[config.mk]
export PLATFORM = ihp-sg13g2
export DESIGN_NAME = mem_io_access_seq_flat
export DESIGN_NICKNAME = d
export VERILOG_FILES = /design/src/rtl/mem_io_access_seq_if.sv /design/src/rtl/mem_io_access_seq.sv /design/src/flat_wrapper.sv
export SDC_FILE = /design/constraint.sdc
export NUM_CORES = 1
export LEC_CHECK = 0
export BUFFER_PORTS_ARGS = -buffer_cell sg13g2_buf_4
export CAP_MARGIN = 0
export CORE_MARGIN = 18
export CORE_UTILIZATION = 51
export CTS_CLUSTER_SIZE = 7
export DETAILED_ROUTE_END_ITERATION = 10
export PLACE_DENSITY = 0.95
export SYNTH_ARGS = -nofsm -noshare
export SYNTH_HDL_FRONTEND = slang
export SYNTH_SLANG_ARGS = --single-unit
[constraint.sdc]
create_clock -name clk -period 2.1 [get_ports clk]
set_input_delay 0.315 -clock clk [delete_from_list [all_inputs] [get_ports clk]]
set_output_delay 0.315 -clock clk [all_outputs]
set_load 0.02 [all_outputs]
[src/rtl/mem_io_access_seq_if.sv]
// CPU-side strobes, BRAM port and memory-mapped IO bus of mem_io_access_seq.
// master = sequencer side, slave = decoder/RAM/IO side.
// io_req is held by the master until the slave returns a one-cycle io_ack.
interface mem_io_access_seq_if;
  logic        mem_read;
  logic        mem_write;
  logic        io_read;
  logic        io_write;
  logic [31:0] addr;
  logic [31:0] wdata;
  logic        ram_en;
  logic        ram_we;
  logic [13:0] ram_addr;
  logic [31:0] ram_wdata;
  logic [31:0] ram_rdata;
  logic        io_req;
  logic        io_we;
  logic [9:0]  io_addr;
  logic [31:0] io_wdata;
  logic        io_ack;
  logic [31:0] io_rdata;
  logic [31:0] rdata;
  logic        rdata_valid;
  logic        stall;
  logic        io_err;

  modport master (
    input  mem_read, mem_write, io_read, io_write, addr, wdata,
    input  ram_rdata, io_ack, io_rdata,
    output ram_en, ram_we, ram_addr, ram_wdata,
    output io_req, io_we, io_addr, io_wdata,
    output rdata, rdata_valid, stall, io_err
  );

  modport slave (
    output mem_read, mem_write, io_read, io_write, addr, wdata,
    output ram_rdata, io_ack, io_rdata,
    input  ram_en, ram_we, ram_addr, ram_wdata,
    input  io_req, io_we, io_addr, io_wdata,
    input  rdata, rdata_valid, stall, io_err
  );
endinterface

[src/rtl/mem_io_access_seq.sv]
// Sequences decoded RAM/IO load-store strobes onto BRAM and IO bus; IO_TIMEOUT_EN adds an IO watchdog.
// Latency: stores 0 stall cycles, RAM loads RAM_LATENCY+1, IO accesses 1 + cycles until io_ack.
// Backpressure: stall holds PC/regfile while a load or IO access is in flight; io_req held until io_ack.
module mem_io_access_seq #(
  parameter int RAM_LATENCY = 1,
  parameter int IO_TIMEOUT  = 255
) (
  input logic                 clk,
  input logic                 rst_n,
  mem_io_access_seq_if.master bus
);

  typedef enum logic [1:0] {IDLE, RAM_WAIT, IO_WAIT, DONE} state_t;

  state_t      state;
  logic [2:0]  lat_cnt;
  logic [9:0]  io_addr_q;
  logic [31:0] io_wdata_q;
  logic        io_we_q;
  logic        io_rd_q;
  logic [31:0] rdata_q;
  logic        rdata_valid_q;

  logic in_idle;
  logic sel_io_rd;
  logic sel_io_wr;
  logic sel_io;
  logic sel_ram_rd;
  logic sel_ram_wr;

  // Fixed priority: io_read > io_write > mem_read > mem_write.
  assign in_idle    = (state == IDLE);
  assign sel_io_rd  = in_idle & bus.io_read;
  assign sel_io_wr  = in_idle & ~bus.io_read & bus.io_write;
  assign sel_io     = sel_io_rd | sel_io_wr;
  assign sel_ram_rd = in_idle & ~bus.io_read & ~bus.io_write & bus.mem_read;
  assign sel_ram_wr = in_idle & ~bus.io_read & ~bus.io_write & ~bus.mem_read & bus.mem_write;

  // Issue-cycle outputs are combinational from the strobes; gating with rst_n
  // keeps them low during reset even if the decoder still holds a strobe.
  logic out_io;
  logic out_ram_rd;
  logic out_ram_wr;

  assign out_io     = rst_n & sel_io;
  assign out_ram_rd = rst_n & sel_ram_rd;
  assign out_ram_wr = rst_n & sel_ram_wr;

  assign bus.ram_en    = out_ram_rd | out_ram_wr;
  assign bus.ram_we    = out_ram_wr;
  assign bus.ram_addr  = (out_ram_rd | out_ram_wr) ? bus.addr[15:2] : 14'd0;
  assign bus.ram_wdata = out_ram_wr ? bus.wdata : 32'd0;

  assign bus.io_req   = out_io | (state == IO_WAIT);
  assign bus.io_we    = out_io ? (rst_n & sel_io_wr) : ((state == IO_WAIT) & io_we_q);
  assign bus.io_addr  = out_io ? bus.addr[9:0] : io_addr_q;
  assign bus.io_wdata = out_io ? bus.wdata : io_wdata_q;

  assign bus.stall       = out_ram_rd | out_io | (state == RAM_WAIT) | (state == IO_WAIT);
  assign bus.rdata       = rdata_q;
  assign bus.rdata_valid = rdata_valid_q;

`ifdef IO_TIMEOUT_EN
  localparam int TW = $clog2(IO_TIMEOUT + 1);
  localparam logic [TW-1:0] TMO_LAST = TW'(IO_TIMEOUT - 1);

  logic [TW-1:0] tmo_cnt;
  logic          io_err_q;

  assign bus.io_err = io_err_q;
`else
  logic [31:0] unused_io_timeout;

  assign unused_io_timeout = 32'(IO_TIMEOUT);
  assign bus.io_err        = 1'b0;
`endif

  always_ff @(posedge clk or negedge rst_n) begin
    if (!rst_n) begin
      state         <= IDLE;
      lat_cnt       <= 3'd0;
      io_addr_q     <= 10'd0;
      io_wdata_q    <= 32'd0;
      io_we_q       <= 1'b0;
      io_rd_q       <= 1'b0;
      rdata_q       <= 32'd0;
      rdata_valid_q <= 1'b0;
`ifdef IO_TIMEOUT_EN
      tmo_cnt       <= '0;
      io_err_q      <= 1'b0;
`endif
    end else begin
      rdata_valid_q <= 1'b0;
      case (state)
        IDLE: begin
          if (sel_io) begin
            io_addr_q  <= bus.addr[9:0];
            io_wdata_q <= bus.wdata;
            io_we_q    <= sel_io_wr;
            io_rd_q    <= sel_io_rd;
`ifdef IO_TIMEOUT_EN
            tmo_cnt    <= '0;
`endif
            // An ack arriving in the issue cycle completes the access at once.
            if (bus.io_ack) begin
              if (sel_io_rd) rdata_q <= bus.io_rdata;
              rdata_valid_q <= sel_io_rd;
              state         <= DONE;
            end else begin
              state <= IO_WAIT;
            end
          end else if (sel_ram_rd) begin
            lat_cnt <= 3'(RAM_LATENCY - 1);
            state   <= RAM_WAIT;
          end
        end

        RAM_WAIT: begin
          if (lat_cnt == 3'd0) begin
            rdata_q       <= bus.ram_rdata;
            rdata_valid_q <= 1'b1;
            state         <= DONE;
          end else begin
            lat_cnt <= lat_cnt - 3'd1;
          end
        end

        IO_WAIT: begin
          if (bus.io_ack) begin
            if (io_rd_q) rdata_q <= bus.io_rdata;
            rdata_valid_q <= io_rd_q;
            state         <= DONE;
          end
`ifdef IO_TIMEOUT_EN
          else if (tmo_cnt == TMO_LAST) begin
            io_err_q      <= 1'b1;
            rdata_q       <= 32'd0;
            rdata_valid_q <= io_rd_q;
            state         <= DONE;
          end else begin
            tmo_cnt <= tmo_cnt + 1'b1;
          end
`endif
        end

        // The PC advances at the end of DONE, so any strobe still high here is stale.
        DONE: state <= IDLE;

        default: state <= IDLE;
      endcase
    end
  end

endmodule

[src/flat_wrapper.sv]
// flat-port wrapper written by rule: the top's interface ports become plain ports
module mem_io_access_seq_flat 
#(
  parameter int RAM_LATENCY = 1,
  parameter int IO_TIMEOUT  = 255
)
  (clk, rst_n, bus_mem_read, bus_mem_write, bus_io_read, bus_io_write, bus_addr, bus_wdata, bus_ram_rdata, bus_io_ack, bus_io_rdata, bus_ram_en, bus_ram_we, bus_ram_addr, bus_ram_wdata, bus_io_req, bus_io_we, bus_io_addr, bus_io_wdata, bus_rdata, bus_rdata_valid, bus_stall, bus_io_err);
  mem_io_access_seq_if bus_i ();
  input logic clk;
  input logic rst_n;
  input wire logic [$bits(bus_i.mem_read)-1:0] bus_mem_read;
  input wire logic [$bits(bus_i.mem_write)-1:0] bus_mem_write;
  input wire logic [$bits(bus_i.io_read)-1:0] bus_io_read;
  input wire logic [$bits(bus_i.io_write)-1:0] bus_io_write;
  input wire logic [$bits(bus_i.addr)-1:0] bus_addr;
  input wire logic [$bits(bus_i.wdata)-1:0] bus_wdata;
  input wire logic [$bits(bus_i.ram_rdata)-1:0] bus_ram_rdata;
  input wire logic [$bits(bus_i.io_ack)-1:0] bus_io_ack;
  input wire logic [$bits(bus_i.io_rdata)-1:0] bus_io_rdata;
  output wire logic [$bits(bus_i.ram_en)-1:0] bus_ram_en;
  output wire logic [$bits(bus_i.ram_we)-1:0] bus_ram_we;
  output wire logic [$bits(bus_i.ram_addr)-1:0] bus_ram_addr;
  output wire logic [$bits(bus_i.ram_wdata)-1:0] bus_ram_wdata;
  output wire logic [$bits(bus_i.io_req)-1:0] bus_io_req;
  output wire logic [$bits(bus_i.io_we)-1:0] bus_io_we;
  output wire logic [$bits(bus_i.io_addr)-1:0] bus_io_addr;
  output wire logic [$bits(bus_i.io_wdata)-1:0] bus_io_wdata;
  output wire logic [$bits(bus_i.rdata)-1:0] bus_rdata;
  output wire logic [$bits(bus_i.rdata_valid)-1:0] bus_rdata_valid;
  output wire logic [$bits(bus_i.stall)-1:0] bus_stall;
  output wire logic [$bits(bus_i.io_err)-1:0] bus_io_err;
  assign bus_i.mem_read = bus_mem_read;
  assign bus_i.mem_write = bus_mem_write;
  assign bus_i.io_read = bus_io_read;
  assign bus_i.io_write = bus_io_write;
  assign bus_i.addr = bus_addr;
  assign bus_i.wdata = bus_wdata;
  assign bus_i.ram_rdata = bus_ram_rdata;
  assign bus_i.io_ack = bus_io_ack;
  assign bus_i.io_rdata = bus_io_rdata;
  assign bus_ram_en = bus_i.ram_en;
  assign bus_ram_we = bus_i.ram_we;
  assign bus_ram_addr = bus_i.ram_addr;
  assign bus_ram_wdata = bus_i.ram_wdata;
  assign bus_io_req = bus_i.io_req;
  assign bus_io_we = bus_i.io_we;
  assign bus_io_addr = bus_i.io_addr;
  assign bus_io_wdata = bus_i.io_wdata;
  assign bus_rdata = bus_i.rdata;
  assign bus_rdata_valid = bus_i.rdata_valid;
  assign bus_stall = bus_i.stall;
  assign bus_io_err = bus_i.io_err;
  mem_io_access_seq #(.RAM_LATENCY(RAM_LATENCY), .IO_TIMEOUT(IO_TIMEOUT)) u_core (.clk(clk), .rst_n(rst_n), .bus(bus_i));
endmodule
-- Word-level counts from Yosys, hierarchy flattened
Cells that the tools add are included.
- register bits after elaboration: 82
- logic and storage cells: 78
- output and inout bits: 127
- input port bits: 135
- mux-type cells: 27
- reduce and logical (&&, ||, !) cells: 8
- bitwise operators: 21
- $add $sub $neg: 1
- eq/ne operators: 13
- operators with widths (cell ; count):
    2-to-1 mux 32 bit ; 8
    one-hot mux 32 bit (3 select lines) ; 1
    inequality test 2 bit, second input constant ; 8
    2-to-1 mux 14 bit ; 1
    AND 1 bit ; 12
    2-to-1 mux 10 bit ; 1
    2-to-1 mux 3 bit ; 3
    2-to-1 mux 2 bit ; 4
    one-hot mux 2 bit (4 select lines) ; 1
    AND reduction 7 bit ; 1
    2-to-1 mux 1 bit ; 6
    bitwise OR 1 bit ; 6
    one-hot mux 3 bit (2 select lines) ; 1
    equality test 2 bit, second input constant ; 2
    AND reduction 4 bit ; 1
    zero test 3 bit ; 1
    inequality test 3 bit, second input constant ; 1
    inverter 1 bit ; 3
    one-hot mux 1 bit (3 select lines) ; 1
    AND reduction 3 bit ; 1
    nonzero test 3 bit ; 1
    subtractor 3 x 1 -> 3 bit, second input constant ; 1
    equality test 2 x 1 -> 1 bit, second input constant ; 1
    zero test 2 bit ; 1
    3 further kinds ; 3

-- Longest topological paths before layout
Gate-level depths: netlist (run 1).
- depth after elaboration: 8
- gate-level depth with buffers: 8
- depth with buffers taken out: 4

-- Least setup slack after synthesis (run 1)
No wires, ideal clock.
- path type: input port to output port
- start: input port bus_io_read
- end: output port bus_io_wdata[10]
- arrival: 1.067 ns
- path slack: 0.718 ns
- cell stages on the path: 6
- required time: 1.785 ns
- cells stage by stage: or2_1 > buf_1 > nand3_1 > buf_1 > buf_2 > mux2_1
- cells in the longest elaborated chain, start to end: 6
- elaborated cells between the ends (all ways): 7
- ends and longest elaborated chain (what ; line ; RTL):
    start, declared ; flat_wrapper.sv:13 ; input wire logic [$bits(bus_i.io_read)-1:0] bus_io_read;
    inverter 1 bit ; mem_io_access_seq.sv:34 ; assign sel_io_wr = in_idle & ~bus.io_read & bus.io_write;
    AND 1 bit (2 in series) ; mem_io_access_seq.sv:34 ;
    bitwise OR 1 bit (*) ; mem_io_access_seq.sv:35 ; assign sel_io = sel_io_rd | sel_io_wr;
    AND 1 bit (*) ; mem_io_access_seq.sv:45 ; assign out_io = rst_n & sel_io;
    2-to-1 mux 32 bit (*) ; mem_io_access_seq.sv:57 ; assign bus.io_wdata = out_io ? bus.wdata : io_wdata_q;
    end, declared ; flat_wrapper.sv:27 ; output wire logic [$bits(bus_i.io_wdata)-1:0] bus_io_wdata;
Mark *: on every way between the ends. The rest lies on a longest branch, timed or not.

-- Final worst setup path (run 1)
- start: register u_core.state[0]
- end: output port bus_ram_wdata[18]
- cells in the longest elaborated chain, start to end: 7
- ends and longest elaborated chain (what ; line ; RTL):
    start, declared ; mem_io_access_seq.sv:15 ; state_t state;
    start signal, assigned ; mem_io_access_seq.sv:80 ; state <= IDLE;
    start signal, assigned ; mem_io_access_seq.sv:108 ; state <= DONE;
    start signal, assigned ; mem_io_access_seq.sv:110 ; state <= IO_WAIT;
    zero test 2 bit ; mem_io_access_seq.sv:32 ; assign in_idle = (state == IDLE);
    AND 1 bit (4 in series) ; mem_io_access_seq.sv:37 ; assign sel_ram_wr = in_idle & ~bus.io_read & ~bus.io_write & ~bus.mem_read & bus.mem_write;
    AND 1 bit ; mem_io_access_seq.sv:47 ; assign out_ram_wr = rst_n & sel_ram_wr;
    2-to-1 mux 32 bit ; mem_io_access_seq.sv:52 ; assign bus.ram_wdata = out_ram_wr ? bus.wdata : 32'd0;
    end, declared ; flat_wrapper.sv:23 ; output wire logic [$bits(bus_i.ram_wdata)-1:0] bus_ram_wdata;
No other way between the ends.

==> results of run 1 <==
registers in the layout (all words and copies together), names as in the netlist:
name	count
u_core.bus.rdata	32
u_core.bus.rdata_valid	1
u_core.io_addr_q	10
u_core.io_rd_q	1
u_core.io_wdata_q	32
u_core.io_we_q	1
u_core.lat_cnt	3
u_core.state	2
cells in the mapped netlist:
cell      number  area (sq um)
mux2_1       148          2690
dfrbpq_1      82          4020
and2_1        47           426
buf_2         11          99.8
inv_1          9          49.0
buf_1          8          58.1
o21ai_1        7          63.5
nand2_1        5          36.3
nand3_1        5          45.4
a21oi_1        4          36.3
buf_4          3          43.5
buf_8          3          70.8
a22oi_1        2          21.7
buf_16         2          90.7
nor3_1         2          18.1
nor4_1         2          21.8
or2_1          2          18.1
a21oi_2        1          14.5
nand2b_1       1          9.07
nand4_1        1          10.9
nor2_1         1          7.26
nor2_2         1          10.9
nor2b_1        1          9.07
nor3_2         1          16.3
or4_1          1          14.5
tielo          1          7.26
final timing paths:
path	startpoint	to	slack, ns
min in group asynchronous	rst_n	u_core.io_addr_q[0]	0.33
worst max-delay path	u_core.state[0]	bus_ram_wdata[18]	0.18
worst max register to register	u_core.state[1]	u_core.bus.rdata[0]	0.48
worst min register to register	u_core.io_we_q	u_core.io_we_q	0.30
worst min-delay path	bus_io_read	u_core.io_we_q	0.17
max in group asynchronous	rst_n	u_core.bus.rdata[13]	0.95
routing by layer:
layer   share of wire [%]  GRT usage (%)  vias to the layer above
Metal1                  -              -                     1867
Metal2                 50           23.4                     1613
Metal3                 49           17.0                       29
Metal4               0.88              0                        0
Metal5                  0              0                        -
layout by cell type (no fill, tap or decap), types with 2 or more instances in the layout:
cell	count
mux2_1	148
a21oi_1	4
nor4_1	2
nand3_1	5
inv_1	23
dfrbpq_1	82
or2_1	2
nand2_1	5
o21ai_1	7
and2_1	47
buf_2	7
a22oi_1	2
buf_1	37
nor3_1	2
buf_4	245
buf_8	16
cell type report:
cell class / instances / area, sq um / share of cell area (%)
Inverter: 9 / 49.0 / 0.412
Sequential cell: 82 / 4020 / 33.8
Clock inverter: 14 / 76.2 / 0.641
Multi-Input combinational cell: 232 / 3470 / 29.2
Clock buffer: 17 / 392 / 3.30
Tie cell: 1 / 7.26 / 0.0611
Timing Repair Buffer: 288 / 3870 / 32.6
power groups by stage:
stage,Combinational [W],Clock (W),Sequential [W]
after floorplan,0.00186,0,0.00357
after global placement,0.00325,0,0.00345
after detailed placement,0.00333,0,0.00348
after CTS,0.00334,0.00102,0.00347
after global routing,0.00352,0.00109,0.00353
final,0.00331,0.00100,0.00346
worst max-delay path: stages (launching register included):
cell and delay (ns):
dfrbpq_1 0.24, nor2_2 0.18, nand3_1 0.18, nor3_2 0.16, buf_2 0.15, buf_1 0.15, and2_1 0.13, buf_4 0.10
repair_timing:
action / in CTS / in global routing
resized for setup: 0 / 0
setup buffers: 0 / 3
endpoints found under the hold margin: 0 / 0
setup endpoints to repair: 0 / 31
cell families after synthesis:
family / share of synthesized area [%]
flip-flops: 50.8
other: 0.0918
AND/OR/NAND/NOR: 8.15
AO/OA/AOI/OAI: 1.72
buffers and inverters: 5.21
multiplexers: 34.0
metrics by stage:
| stage | utilization [%] | total power [W] |
|---|---|---|
| after CTS | 79.2 | 0.00783 |
| final | 79.3 | 0.00777 |
| after detailed placement | 76.0 | 0.00681 |
| after global placement | 76.0 | 0.00671 |
| after global routing | 79.3 | 0.00814 |
| after floorplan | - | 0.00544 |
==> metrics.yaml, run 1 <==
fp.dieArea_sq_um: 25800
slew_violations: 0
worstPathArrival_ns: 1.61
finClkSkew_ns: 0.00562
track_usage_pct: 9.93
hold_class: "in -> reg"
drv_fanout: 1
p_int_w: 0.00571
hold_ws_ns: 0.173
syn_area_sq_um: 7900
fill_cells: 546
diodes: 0
num_rows: 32
drt_first_pass_iters: 4
required_ns: 1.78
grt_pass1_vias: 3908
initial_core_util_pct: 52.7
path_max_fanout: 8
fin_crit_sh_pct: 91.6
setup_viol: 0
timing.fmax_mhz: 520
critical_path_class: "reg -> out"
rsz0062_at_grt: "no"
relSlewSlack_pct: 82.9
min_path_cells: 2
postCtsHoldBufs: 0
drv_cap: 0
tapCellCount: 0
synth_fp_nets: 486
synth.avg_cell_area_sq_um: 22.5
die_y_microns: 160
antenna_found_initial: 0
end_kind: "output pin"
place_area_sq_um: 11400
drtAntennaViolNets: 0
core_sq_um: 15000
post-dp-hpwl_microns: 16500
routedWlPerCell_microns: 29.6
cts.sinks: 82
drtIter0Drc: 166
nNetsFinal: 766
ir_drop_v: 0.0183
power_switching_w: 0.00206
root_buffer: "buf_4"
overflow: 0
yosysUniqueCellTypes: 26
pwr-share-seq_pct: 44.5
setup_ws_ns: 0.175
pin_count: 262
io_buffer_count: 244
synth.ff_latch_count: 82
vias: 3509
htree_levels: 4
r2r_cells: 6
gp_congestion: 0.609
wl_metal3_microns: 9270
drc: 0
dp.cells: 609
setup_tns_ns: 0
cts_buffers: 17
wl_metal2_microns: 9620
dr_wl_metal4_microns: 167
grt_pass1_wl_microns: 28400
violations: "fanout limit"
area_growth_syn_to_layout_pct: 50.4
startpoint_type: "flip-flop"
fp.dieW_microns: 160
synthCells: 351
clock_path_buffers: 2
min_period_ns: 1.92
hold_viol_final: 0
viasPerCell: 5.46
stdcell_count: 643
cts_tree: "built"
yosys_warnings: 1
pwr_density_cell_nw_per_um2: 654
grt_max_degree: 17
status: "complete, but fails checks"
routed_wl_microns: 19100
clk-insertion-delay-late_ns: 0.33
combPwrFrac_pct: 42.6
clk_pin_slew_ns: 0.03
p_leak_nw: 324
place_ws_ns: 0.296
tightest_slew_ns: 0.428
layout-drive-gt1-share_pct: 42.1
swShare_pct: 26.5
ys_seq_area_share_pct: 50.8
final_area_sq_um: 11900
p_clk_share_pct: 12.9
Note: power is estimated with default switching activity, not from simulation.
==> run 2, diff against run 1 <==
RECOVER_POWER = 25   (was not set)
==> run 2 against run 1 <==
Against the previous run: the flow still finishes with violations (fanout limit); first-iteration DRC count unchanged; global-route usage is the same; cell count did not move; register-to-register slack is essentially flat; non-clock buffer count stayed put; sequential power about the same; largest power group unchanged; highest routed layer unchanged.
==> metrics.yaml, run 2 (synthesized netlist as in run 1, its figures left out) <==
status: "complete, but fails checks"
violations: "fanout limit"
timing.fmax_mhz: 520
setup_tns_ns: 0
slew_violations: 0
grt_max_degree: 17
worstPathArrival_ns: 1.61
tightest_slew_ns: 0.428
min_period_ns: 1.92
drtIter0Drc: 166
p_leak_nw: 324
mostFrequentLayoutCell: "buf_4"
required_ns: 1.78
nNetsFinal: 766
stdcell_count: 643
tapCellCount: 0
place_ws_ns: 0.296
area_growth_syn_to_layout_pct: 50.3
path_delay_family: "simple AND/OR/NAND/NOR gates"
setup_ws_ns: 0.175
critPathBufInv: 3
htree_levels: 4
viasPerCell: 5.46
setup_viol: 0
seq_area_sq_um: 4020
clock_path_buffers: 2
path_max_fanout: 8
routedWlPerCell_microns: 29.6
rsz0062_at_grt: "no"
die_y_microns: 160
drt_first_pass_iters: 4
post-dp-hpwl_microns: 16500
initial_core_util_pct: 52.7
finClkSkew_ns: 0.00556
final_core_util_pct: 79.3
layout_common_cells: "buf_4, mux2_1, dfrbpq_1"
fp.dieW_microns: 160
power_w: 0.00777
layout-drive-gt1-share_pct: 42.0
ir_drop_v: 0.0183
cts.sinks: 82
fill_cells: 547
cts.repair.resized: 0
multiInputGateArea_sq_um: 3470
diodes: 0
hold_viol_final: 0
grt_pass1_wl_microns: 28400
cts_buffers: 17
overflow: 0
drc: 0
clk_pin_slew_ns: 0.03
drv_cap: 0
fp.dieArea_sq_um: 25800
startpoint_type: "flip-flop"
dp.cells: 609
gp_congestion: 0.609
routed_wl_microns: 19100
io_buffer_count: 244
drtAntennaViolNets: 0
relSlewSlack_pct: 82.9
grt_pass1_vias: 3908
core_sq_um: 15000
num_rows: 32
drv_fanout: 1
hold_class: "in -> reg"
critical_path_class: "reg -> out"
vias: 3512
pin_count: 262
cts_tree: "built"
cp_slowest_cell: "dfrbpq_1"
max_stage_delay_ns: 0.24
crit_chain: "nor2_2 -> nand3_1 -> nor3_2 -> buf_2 -> buf_1 -> and2_1 -> buf_4"
end_kind: "output pin"
pwr_density_cell_nw_per_um2: 654
clk-insertion-delay-late_ns: 0.33
root_buffer: "buf_4"
fin_crit_sh_pct: 91.6
track_usage_pct: 9.93
antenna_found_initial: 0
==> run 2: changes by cell type in the layout (fill, tap and decap cells not counted) <==
cell	before	now
buf_1	37	38
buf_4	245	244
==> run 2: what timing repair did <==
action,4_1_cts,5_1_grt
endpoints found under the setup margin,0,31
setup buffers,0,3
endpoints found under the hold margin,0,0
hold buffers,0,0
==> run 2: final cells by class <==
class / instances / area share [%]
Tie cell: 1 / 0.0611
Multi-Input combinational cell: 232 / 29.2
Sequential cell: 82 / 33.8
Clock buffer: 17 / 3.30
Inverter: 9 / 0.413
Timing Repair Buffer: 288 / 32.6
Clock inverter: 14 / 0.642
==> run 2: metal layers <==
layer	share of wire [%]	wire length [microns]	up-vias	global-route usage [%]
Metal4	0.88	167	0	0
Metal2	50	9620	1616	23.4
Metal1	-	-	1867	-
Metal5	0	0	-	0
Metal3	49	9270	29	17.0
==> run 2: worst reg2reg max path: stages, from the launching register on <==
cell and delay [ns]:
dfrbpq_1 0.26, nand2b_1 0.19, nor4_1 0.09, a21oi_1 0.35, buf_2 0.23, buf_1 0.19, mux2_1 0.21
==> run 2: per-stage QoR <==
stage,cell area (sq um),hold WS (ns)
after floorplan,7900,0.263
after global placement,11400,0.277
after detailed placement,11400,0.303
after CTS,11900,0.168
after global routing,11900,0.151
final,11900,0.173
==> run 2: power by group <==
group	switching, W	internal [W]
clock	0.000409	0.000593
combinational	0.00138	0.00193
sequential	0.000275	0.00319
total	0.00206	0.00571
==> run 2: path summary, 6_finish.rpt <==
check	startpoint	endpoint	slack, ns	depth (start not counted)
max in group asynchronous	rst_n	u_core.bus.rdata[13]	0.89	5
max	u_core.state[0]	bus_ram_wdata[18]	0.18	7
min	bus_io_read	u_core.io_we_q	0.17	2
max reg2reg	u_core.state[1]	u_core.bus.rdata[0]	0.48	6
min reg2reg	u_core.io_we_q	u_core.io_we_q	0.30	2
min in group asynchronous	rst_n	u_core.io_addr_q[0]	0.38	2
==> run 3, diff against run 2 <==
PLACE_DENSITY = not set   (was 0.95)
PLACE_DENSITY_LB_ADDON = 0.25   (was not set)
REMOVE_ABC_BUFFERS = 1   (was not set)
==> run 3 against run 2 <==
Against the previous run: the flow still finishes with violations (fanout limit); highest routed layer unchanged; flip-flop and latch count unchanged; largest power group unchanged; hold slack better by 0.0030 ns; critical path type unchanged; routed wire length down 1.1%.
==> metrics.yaml, run 3 (synthesized netlist as in run 1, its figures left out) <==
status: "complete, but fails checks"
violations: "fanout limit"
diodes: 0
overflow: 0
hold_class: "in -> reg"
fp.dieW_microns: 160
cp_slowest_cell: "dfrbpq_1"
drv_fanout: 1
core_sq_um: 15000
clk-insertion-delay-late_ns: 0.33
cts.repair.resized: 0
final_core_util_pct: 79.2
fp.dieArea_sq_um: 25800
clk_pin_slew_ns: 0.03
drtIter0Drc: 124
hold_ws_ns: 0.176
layout_common_cells: "buf_4, mux2_1, dfrbpq_1"
post-dp-hpwl_microns: 16000
startpoint_type: "flip-flop"
finClkSkew_ns: 0.00378
root_buffer: "buf_4"
area_growth_syn_to_layout_pct: 50.1
tapCellCount: 0
timing.fmax_mhz: 518
routed_wl_microns: 18900
drt_first_pass_iters: 4
rsz0062_at_grt: "no"
setup_viol: 0
cts_buffers: 17
grt_pass1_wl_microns: 28100
fin_crit_sh_pct: 92.0
path_delay_family: "buffers and inverters"
htree_levels: 4
initial_core_util_pct: 52.7
worstPathArrival_ns: 1.62
pwr_density_cell_nw_per_um2: 652
grt_max_degree: 17
grt_pass1_vias: 3890
mostFrequentLayoutCell: "buf_4"
die_y_microns: 160
cts_setup_buffers: 0
track_usage_pct: 9.87
cts_tree: "built"
min_period_ns: 1.93
routedWlPerCell_microns: 29.4
p_leak_nw: 324
drc: 0
num_rows: 32
drv_cap: 0
postCtsHoldBufs: 0
pin_count: 262
tightest_slew_ns: 0.358
vias: 3485
required_ns: 1.78
crit_chain: "nor2_2 -> nand3_1 -> buf_1 -> buf_1 -> mux2_1 -> buf_4"
cts.sinks: 82
critPathBufInv: 3
gp_congestion: 0.592
antenna_found_initial: 0
crit_path_frequent_cell: "buf_1"
clock_path_buffers: 2
viasPerCell: 5.44
max_stage_delay_ns: 0.24
nNetsFinal: 764
ir_drop_v: 0.0211
end_kind: "output pin"
hold_viol_final: 0
layout-drive-gt1-share_pct: 41.5
slew_violations: 0
path_max_fanout: 8
critical_path_class: "reg -> out"
drtAntennaViolNets: 0
io_buffer_count: 244
relSlewSlack_pct: 85.7
[run 3: changes by cell type in the layout (fill, tap and decap cells not counted), sizes merged]
cell | previous run | this run
buf | 305 | 303
[run 3: routing by layer]
layer / global-route usage [%] / wire length (microns) / vias up
Metal1: - / - / 1853
Metal2: 23.6 / 9730 / 1613
Metal3: 16.6 / 9080 / 19
Metal4: 0 / 41 / 0
Metal5: 0 / 0 / -
[run 3: area by class of cell]
class	instances	area (sq um)
multi-input combinational	232	3470
inverter	9	49.0
sequential	82	4020
tie	1	7.26
fill	557	3120
clock inverter	14	76.2
clock buffer	17	392
timing repair buffer	286	3850
[run 3: path summary, 6_finish.rpt]
check,from,to,slack [ns],cells after the start
setup / recovery,u_core.state[0],bus_io_wdata[28],0.17,6
hold / removal,bus_io_read,u_core.io_we_q,0.18,2
setup reg to reg,u_core.state[1],u_core.bus.rdata[29],0.63,5
hold reg to reg,u_core.io_rd_q,u_core.io_rd_q,0.31,2
max in group asynchronous,rst_n,u_core.io_wdata_q[3],1.03,4
min in group asynchronous,rst_n,u_core.io_rd_q,0.29,1
[run 3: per-stage QoR]
stage / instance area, sq um / setup WS, ns / total power [W] / TNS, ns / std cells
floorplan: 7540 / -0.399 / 0.00546 / -28.53 / 324
global placement: 11400 / 0.396 / 0.00671 / 0 / 609
detailed placement: 11400 / 0.336 / 0.00678 / 0 / 609
CTS: 11900 / 0.0744 / 0.00781 / 0 / 640
global route: 11900 / 0.0238 / 0.00810 / 0 / 641
finish: 11900 / 0.168 / 0.00773 / 0 / 641
[run 3: power by group]
group | internal [W] | total, W | switching (W)
Combinational | 0.00191 | 0.00327 | 0.00135
Sequential | 0.00319 | 0.00345 | 0.000268
Clock | 0.000594 | 0.00101 | 0.000416
Total | 0.00569 | 0.00773 | 0.00204
